[config.mk]
export PLATFORM = ihp-sg13g2
export DESIGN_NAME = column_prefetch
export DESIGN_NICKNAME = d
export VERILOG_FILES = /design/src/rtl/holo_pkg.sv /design/src/rtl/line_buf_ram.sv /design/src/rtl/column_prefetch.sv
export SDC_FILE = /design/constraint.sdc
export NUM_CORES = 2
export LEC_CHECK = 0
export BUFFER_PORTS_ARGS = -buffer_cell sg13g2_buf_2
export CAP_MARGIN = 10
export CORE_ASPECT_RATIO = 1.75
export CORE_MARGIN = 20
export CORE_UTILIZATION = 55
export DETAILED_ROUTE_END_ITERATION = 12
export PLACE_DENSITY = 0.74
export SLEW_MARGIN = 20
export SYNTH_ARGS = -nofsm -noshare
export SYNTH_HDL_FRONTEND = slang
export SYNTH_SLANG_ARGS = --single-unit
[constraint.sdc]
create_clock -name clk -period 2.9 [get_ports clk]
set_input_delay 0.435 -clock clk [delete_from_list [all_inputs] [get_ports clk]]
set_output_delay 0.435 -clock clk [all_outputs]
set_load 0.005 [all_outputs]
[src/rtl/holo_pkg.sv]
// Shared constants and FSM state type for the POV hologram column pipeline.
package holo_pkg;

  localparam int HOLO_LED_COUNT  = 52;
  localparam int HOLO_TEX_WIDTH  = 256;
  localparam int HOLO_NUM_FRAMES = 24;
  localparam int PIX_W           = 24;

  typedef enum logic [1:0] {
    ST_IDLE  = 2'd0,
    ST_FETCH = 2'd1,
    ST_DRAIN = 2'd2
  } state_t;

endpackage

[src/rtl/line_buf_ram.sv]
// Double line buffer storage: one write port, one registered read port.
// Contents are never reset; the owner masks them until a column is loaded.
module line_buf_ram
  import holo_pkg::*;
#(
  parameter int DEPTH = 2 * HOLO_LED_COUNT,
  parameter int WIDTH = PIX_W,
  parameter int AW    = $clog2(DEPTH)
) (
  input  logic             clk,
  input  logic             we,
  input  logic [AW-1:0]    waddr,
  input  logic [WIDTH-1:0] wdata,
  input  logic [AW-1:0]    raddr,
  output logic [WIDTH-1:0] rdata
);

  logic [WIDTH-1:0] mem [DEPTH];
  logic [WIDTH-1:0] rdata_q;

  always_ff @(posedge clk) begin
    if (we) begin
      mem[waddr] <= wdata;
    end
    rdata_q <= mem[raddr];
  end

  assign rdata = rdata_q;

endmodule

[src/rtl/column_prefetch.sv]
// Prefetches one texture column into a back line buffer while the strip reads
// the front buffer; banks swap only at a strip start once the back fill is done.
module column_prefetch
  import holo_pkg::*;
#(
  parameter int LED_COUNT  = HOLO_LED_COUNT,
  parameter int TEX_WIDTH  = HOLO_TEX_WIDTH,
  parameter int NUM_FRAMES = HOLO_NUM_FRAMES,
  parameter int ADDR_W     = 19
) (
  input  logic              clk,
  input  logic              reset,
  input  logic [7:0]        col,
  input  logic [7:0]        frame_idx,
  output logic [ADDR_W-1:0] rom_addr,
  input  logic [PIX_W-1:0]  rom_data,
  input  logic [5:0]        px_num,
  output logic [PIX_W-1:0]  pixel,
  output logic              busy,
  output logic              swap,
  output logic              stale
);

  localparam int IDX_W  = $clog2(LED_COUNT + 1);
  localparam int RAM_AW = $clog2(2 * LED_COUNT);

  localparam logic [ADDR_W-1:0] FRAME_STRIDE = ADDR_W'(TEX_WIDTH * LED_COUNT);
  localparam logic [ADDR_W-1:0] ROW_STRIDE   = ADDR_W'(TEX_WIDTH);
  localparam logic [IDX_W-1:0]  LAST_IDX     = IDX_W'(LED_COUNT - 1);
  localparam logic [RAM_AW-1:0] BANK_OFFSET  = RAM_AW'(LED_COUNT);
  localparam logic [7:0]        FRAME_LIMIT  = 8'(NUM_FRAMES);

  state_t              state_q, state_d;
  logic [IDX_W-1:0]    idx_q, idx_d;
  logic [ADDR_W-1:0]   rom_addr_q, rom_addr_d;
  logic [15:0]         tgt_q, tgt_d;
  logic                tgt_valid_q, tgt_valid_d;
  logic                bank_q, bank_d;
  logic                back_valid_q, back_valid_d;
  logic                front_loaded_q, front_loaded_d;
  logic                stale_q, stale_d;
  logic                swap_q, swap_d;
  logic [5:0]          px_prev_q, px_prev_d;
  logic                pix_ok_q, pix_ok_d;

  logic                target_change;
  logic                strip_start;
  logic [7:0]          eff_frame;
  logic [ADDR_W-1:0]   start_addr;
  logic                wr_en;
  logic [IDX_W-1:0]    wr_idx;
  logic [RAM_AW-1:0]   wr_addr;
  logic [RAM_AW-1:0]   rd_addr;
  logic                px_in_range;
  logic [PIX_W-1:0]    rd_data;

  // Out-of-range frame indices fall back to frame 0 rather than reading past the ROM.
  assign eff_frame     = (frame_idx >= FRAME_LIMIT) ? 8'd0 : frame_idx;
  assign start_addr    = ADDR_W'(eff_frame) * FRAME_STRIDE + ADDR_W'(col);
  assign target_change = !tgt_valid_q || ({frame_idx, col} != tgt_q);
  assign strip_start   = (px_prev_q != 6'd0) && (px_num == 6'd0);
  assign px_in_range   = RAM_AW'(px_num) < BANK_OFFSET;

  always_comb begin
    state_d        = state_q;
    idx_d          = idx_q;
    rom_addr_d     = rom_addr_q;
    tgt_d          = tgt_q;
    tgt_valid_d    = tgt_valid_q;
    bank_d         = bank_q;
    back_valid_d   = back_valid_q;
    front_loaded_d = front_loaded_q;
    stale_d        = stale_q;
    swap_d         = 1'b0;
    px_prev_d      = px_num;
    wr_en          = 1'b0;
    wr_idx         = '0;

    case (state_q)
      ST_IDLE: begin
        if (target_change) begin
          state_d      = ST_FETCH;
          tgt_d        = {frame_idx, col};
          tgt_valid_d  = 1'b1;
          idx_d        = '0;
          rom_addr_d   = start_addr;
          back_valid_d = 1'b0;
        end
      end
      ST_FETCH: begin
        // rom_data now holds the word for the address issued last cycle.
        if (idx_q != '0) begin
          wr_en  = 1'b1;
          wr_idx = idx_q - IDX_W'(1);
        end
        if (idx_q == LAST_IDX) begin
          state_d = ST_DRAIN;
        end else begin
          idx_d      = idx_q + IDX_W'(1);
          rom_addr_d = rom_addr_q + ROW_STRIDE;
        end
      end
      ST_DRAIN: begin
        wr_en        = 1'b1;
        wr_idx       = LAST_IDX;
        state_d      = ST_IDLE;
        back_valid_d = 1'b1;
      end
      default: begin
        state_d = ST_IDLE;
      end
    endcase

    if (strip_start) begin
      if (back_valid_q && (state_q == ST_IDLE)) begin
        bank_d         = ~bank_q;
        back_valid_d   = 1'b0;
        swap_d         = 1'b1;
        front_loaded_d = 1'b1;
      end else if (!back_valid_q && ((state_q != ST_IDLE) || target_change)) begin
        stale_d = 1'b1;
      end
    end

    pix_ok_d = px_in_range && front_loaded_d;
  end

  // Bank 0 front means the back half lives at BANK_OFFSET, and vice versa.
  assign wr_addr = bank_q ? RAM_AW'(wr_idx) : (BANK_OFFSET + RAM_AW'(wr_idx));

  // Reading through bank_d lets the first pixel of a new strip see the freshly swapped column.
  always_comb begin
    rd_addr = '0;
    if (px_in_range) begin
      rd_addr = bank_d ? (BANK_OFFSET + RAM_AW'(px_num)) : RAM_AW'(px_num);
    end
  end

  always_ff @(posedge clk or negedge reset) begin
    if (!reset) begin
      state_q        <= ST_IDLE;
      idx_q          <= '0;
      rom_addr_q     <= '0;
      tgt_q          <= '0;
      tgt_valid_q    <= 1'b0;
      bank_q         <= 1'b0;
      back_valid_q   <= 1'b0;
      front_loaded_q <= 1'b0;
      stale_q        <= 1'b0;
      swap_q         <= 1'b0;
      px_prev_q      <= '0;
      pix_ok_q       <= 1'b0;
    end else begin
      state_q        <= state_d;
      idx_q          <= idx_d;
      rom_addr_q     <= rom_addr_d;
      tgt_q          <= tgt_d;
      tgt_valid_q    <= tgt_valid_d;
      bank_q         <= bank_d;
      back_valid_q   <= back_valid_d;
      front_loaded_q <= front_loaded_d;
      stale_q        <= stale_d;
      swap_q         <= swap_d;
      px_prev_q      <= px_prev_d;
      pix_ok_q       <= pix_ok_d;
    end
  end

  line_buf_ram #(
    .DEPTH (2 * LED_COUNT),
    .WIDTH (PIX_W),
    .AW    (RAM_AW)
  ) u_line_buf (
    .clk   (clk),
    .we    (wr_en),
    .waddr (wr_addr),
    .wdata (rom_data),
    .raddr (rd_addr),
    .rdata (rd_data)
  );

  assign rom_addr = rom_addr_q;
  assign busy     = (state_q == ST_FETCH) || (state_q == ST_DRAIN);
  assign swap     = swap_q;
  assign stale    = stale_q;
  assign pixel    = pix_ok_q ? rd_data : '0;

endmodule
==> tab_implementation.tex <==
\begin{tabular}{lr}
\hline
Metric & Value \\
\hline
\multicolumn{2}{l}{\textbf{Yosys}} \\
\quad Synthesized instance count & 9365 \\
\quad Synth Register Bits & 2576 \\
\quad Cell variety after synth & 36 \\
\quad Synthesis warning total & 1 \\
\quad Sequential fraction of the synthesis area & 56.76\% \\
\quad Commonest register cell after synthesis & sg13g2\_dfrbpq\_1 \\
\quad Mean post-synth cell area & 23.74 µm² \\
\quad Mapped Area & 222300 µm² \\
\multicolumn{2}{l}{\textbf{Floorplanning}} \\
\quad Die Span Y & 881.1 µm \\
\quad Count of standard-cell rows & 221 \\
\quad Boundary pin count & 94 \\
\quad Count of inserted tapcells & 0 \\
\quad Core area & 401000 µm² \\
\quad Starting density of the core & 55.45\% \\
\quad Horizontal die dimension & 520.6 µm \\
\quad Die area & 458700 µm² \\
\multicolumn{2}{l}{\textbf{Finish}} \\
\quad Fraction of layout instances using a drive strength above 1 & 10.35\% \\
\quad \# fillers & 17320 \\
\quad Area growth syn-to-layout & 20.93\% \\
\quad Final layout net count & 13290 \\
\quad Final cell utilization of the core & 67.06\% \\
\quad Design Area, Final & 268900 µm² \\
\multicolumn{2}{l}{\textbf{Critical path}} \\
\quad Worst path bufs/invs & 11 \\
\quad Signal arrival time at the worst endpoint & 3.19 ns \\
\quad Kind of start point of the critical path & flop \\
\quad CP Cell Sequence & nor4\_2, nand2\_2, buf\_1, buf\_2, buf\_8, nand4\_1, o21ai\_1, buf\_2, buf\_16, buf\_1, buf\_8, buf\_4, buf\_8, buf\_4, nand2\_1, nand3\_1, a22oi\_1, nor2\_1, a221oi\_1, buf\_4, o21ai\_1 \\
\quad CP max stage delay & 0.36 ns \\
\quad CP delay by family, top & buffers and inverters \\
\quad Length in cells of the worst reg-to-reg path & 21 \\
\quad Peak fanout along the critical path & 8 \\
\quad Worst setup path startpoint & px\_prev\_q[0] \\
\quad Slowest CP cell & sg13g2\_a22oi\_1 \\
\quad Type of the setup path with the least slack & flop to flop \\
\quad Critical path depth in cells & 21 \\
\quad Req. time, crit path & 3.23 ns \\
\quad FF-to-FF Start & px\_prev\_q[0] \\
\quad Termination of the worst setup path & u\_line\_buf.rdata[8] \\
\quad Type of destination of the critical path & flop \\
\quad End of the worst register-to-register path & u\_line\_buf.rdata[8] \\
\quad Worst-case register-to-register setup slack & 0.05 ns \\
\multicolumn{2}{l}{\textbf{Placement}} \\
\quad \# port buffers & 93 \\
\quad Routability cong. & 0.5553 \\
\quad Placed wire-length estimate & 455400 µm \\
\quad Cell Area, Placed & 249000 µm² \\
\quad Worst slack at placement & -1.087 ns \\
\multicolumn{2}{l}{\textbf{Pwr}} \\
\quad Highest ir drop seen on vdd & 11430 µV \\
\quad Net switching share of the total power & 17.40\% \\
\quad Net switching power & 15130 µW \\
\quad Leak & 10.43 µW \\
\quad Combinational cell fraction of total power & 7.0\% \\
\quad Cell-internal power & 71840 µW \\
\quad Sequential cell fraction of total power & 56.8\% \\
\quad Pwr per Cell Area & 323.5 nW/µm² \\
\quad Clock network fraction of total power & 36.2\% \\
\multicolumn{2}{l}{\textbf{Clock network}} \\
\quad Clk sink count & 2576 \\
\quad Max H-tree Level & 6 \\
\quad Number of buffers on the longest clock path & 4 \\
\quad Cell chosen for the clock root & sg13g2\_buf\_16 \\
\quad Clock network latency to the later pin of the worst-skew pair & 0.47 ns \\
\quad Clock transition time at the flip-flop clock pins of the worst setup and hold paths & 0.03 ns \\
\quad TritonCTS buffer count & 395 \\
\quad TritonCTS clock tree & done \\
\multicolumn{2}{l}{\textbf{GRT}} \\
\quad Antenna violations before repair & 16 \\
\quad Pin count of the biggest net entering global routing & 9 \\
\quad Via count of the first global-routing pass & 88480 \\
\quad Total global-route track usage & 15.78\% \\
\quad Global route total overflow & 0 \\
\quad Global-route wire length before repair & 808400 µm \\
\multicolumn{2}{l}{\textbf{Hold path}} \\
\quad Hold crit path type & input pin to flop \\
\multicolumn{2}{l}{\textbf{STA}} \\
\quad Final slew viol count & 0 \\
\quad Number of max-fanout violations in the final report & 0 \\
\quad Slew at the pin closest to its max-slew limit & 0.8437 ns \\
\quad Final count of hold timing violations & 0 \\
\quad Headroom to the max-slew limit & 66.35\% \\
\quad Min Clock Period, post-route & 2.854 ns \\
\quad Period utilisation layout & 98.42\% \\
\quad Number of endpoints failing setup at the final stage & 0 \\
\quad Max frequency & 350.4 MHz \\
\quad Unrepaired setup endpoints after global routing & true \\
\quad Clock Skew & 0.02016 ns \\
\quad Worst-case setup margin in the final layout & 0.04582 ns \\
\multicolumn{2}{l}{\textbf{Detailed routing}} \\
\quad Vias per Instance & 6.785 \\
\quad Number of DRC markers after the initial detailed-route iteration & 8024 \\
\quad First drt pass iteration count & 5 \\
\quad Number of nets with antenna violations after detailed routing & 0 \\
\quad Post-route DRC violation count & 0 \\
\quad Via count & 89930 \\
\quad Detailed-route wire length per cell & 43.95 µm \\
\quad Total wire length after detailed routing & 582600 µm \\
\multicolumn{2}{l}{\textbf{Job}} \\
\quad MaxCap Viol Count & 0 \\
\multicolumn{2}{l}{\textbf{Run status}} \\
\quad Outcome & finished clean \\
\hline
\end{tabular}
-- area by class of cell --
cell class              instances  area, µm²  area share, %
clock buffers                 409      18550          6.900
diodes                          4      21.77       0.008097
flip-flops and latches       2576     126200          46.93
repair buffers               2040      21060          7.833
inverters                     116      644.1         0.2395
tie cells                    2520      18290          6.802
multi-input cells            5589      84120          31.28
-- cell usage in the layout (no fill, tap or decap), drive strengths merged, types with 38 or more instances in the layout --
master and count:
nor3 142, dfrbpq 2576, inv 116, buf 2429
nand2b 41, tiehi 2520, or2 38, a21oi 144
nand2 520, mux2 2894, mux4 220, and2 69
nor4 75, nand3 349, a221oi 166, a22oi 159
nor2 258, nand4 94, o21ai 306
-- kinds of logic after synthesis --
| kind of cell | count (synthesis) | synth area share, % |
|---|---|---|
| muxes | 3114 | 27.39 |
| AOI/OAI and AO/OA | 794 | 3.804 |
| xor gates and xnor gates | 28 | 0.1828 |
| buffers and inverters | 1199 | 5.494 |
| other | 1 | 0.003264 |
| DFF | 2576 | 56.76 |
| and+or+nand+nor | 1653 | 6.372 |
-- worst reg2reg max path: cells and delay by family (launching register included) --
family	cells	stage delay, ns
buffers and inverters	11	1.12
DFF	1	0.18
AOI/OAI and AO/OA	4	0.80
and+or+nand+nor	6	0.61
-- repair_timing --
item / in CTS / in global routing
setup buffers: 13 / 28
hold buffers: 20 / 0
hold endpoints to repair: 31 / 0
pin swaps: 26 / 41
gates resized for setup: 33 / 67
endpoints found under the setup margin: 15 / 165
-- worst min path at each step --
stage / startpoint / to / slack, ns / cells past startpoint
after floorplan: tgt_valid_q / tgt_valid_q / 0.26 / 1
after global placement: tgt_valid_q / tgt_valid_q / 0.27 / 1
after detailed placement: tgt_valid_q / tgt_valid_q / 0.28 / 1
after CTS: frame_idx[3] / tgt_q[11] / 0.01 / 3
after global routing: rom_data[2] / u_line_buf.mem[69][2] / 0.04 / 2
final: rom_data[2] / u_line_buf.mem[71][2] / 0.24 / 2
-- per-layer routing --
| metal | routed length [µm] | vias to the layer above | GRT usage (%) |
|---|---|---|---|
| Metal5 | 2045 | - | 0.06883 |
| Metal3 | 227900 | 4876 | 22.19 |
| Metal4 | 57670 | 179 | 2.851 |
| Metal2 | 295000 | 43690 | 39.94 |
| Metal1 | - | 41180 | - |
-- power by group through the flow --
stage               registers (µW)  logic (µW)  clock network [µW]
floorplan                    49400        3510                   0
global placement             49700        5720                   0
detailed placement           49700        5800                   0
CTS                          49400        5890               31200
global route                 49500        6480               32400
finish                       49400        6080               31500
-- cell usage after synthesis (8+ instances only) --
master | instances | area (µm²)
sg13g2_a21o_1 | 19 | 241.3
sg13g2_a21oi_1 | 144 | 1306
sg13g2_a221oi_1 | 166 | 2410
sg13g2_a22oi_1 | 159 | 1725
sg13g2_and2_1 | 69 | 626.0
sg13g2_and3_1 | 22 | 279.4
sg13g2_and4_1 | 8 | 116.1
sg13g2_buf_1 | 447 | 3244
sg13g2_buf_2 | 228 | 2068
sg13g2_buf_4 | 371 | 5385
sg13g2_buf_8 | 37 | 872.7
sg13g2_dfrbpq_1 | 2576 | 126200
sg13g2_inv_1 | 115 | 626.0
sg13g2_mux2_1 | 2894 | 52510
sg13g2_mux4_1 | 220 | 8383
sg13g2_nand2_1 | 519 | 3767
sg13g2_nand2b_1 | 40 | 362.9
sg13g2_nand3_1 | 349 | 3166
sg13g2_nand3b_1 | 10 | 127.0
sg13g2_nand4_1 | 94 | 1023
sg13g2_nor2_1 | 255 | 1851
sg13g2_nor2b_1 | 10 | 90.72
sg13g2_nor3_1 | 142 | 1288
sg13g2_nor4_1 | 73 | 794.7
sg13g2_o21ai_1 | 306 | 2776
sg13g2_or2_1 | 38 | 344.7
sg13g2_or3_1 | 9 | 114.3
sg13g2_or4_1 | 8 | 116.1
sg13g2_xnor2_1 | 24 | 348.4
-- sequential cells by signal, indices dropped and copies added (netlist names) --
signal,cells
tgt_valid_q,1
rom_addr,19
idx_q,6
tgt_q,16
u_line_buf.rdata,24
swap,1
bank_q,1
stale,1
pix_ok_q,1
state_q,2
px_prev_q,6
back_valid_q,1
u_line_buf.mem,2496
front_loaded_q,1
-- metrics by stage --
stage	TNS (ns)	power (µW)	instances	hold slack, ns
floorplan	0	52890	11880	0.2630
global placement	-8.283	55370	12790	0.2738
detailed placement	-8.129	55520	12790	0.2797
CTS	-0.05747	86510	13230	0.01307
global route	-0.3399	88420	13250	0.04136
finish	0	86980	13250	0.2417
No activity file was read; power rests on OpenSTA's default activity.
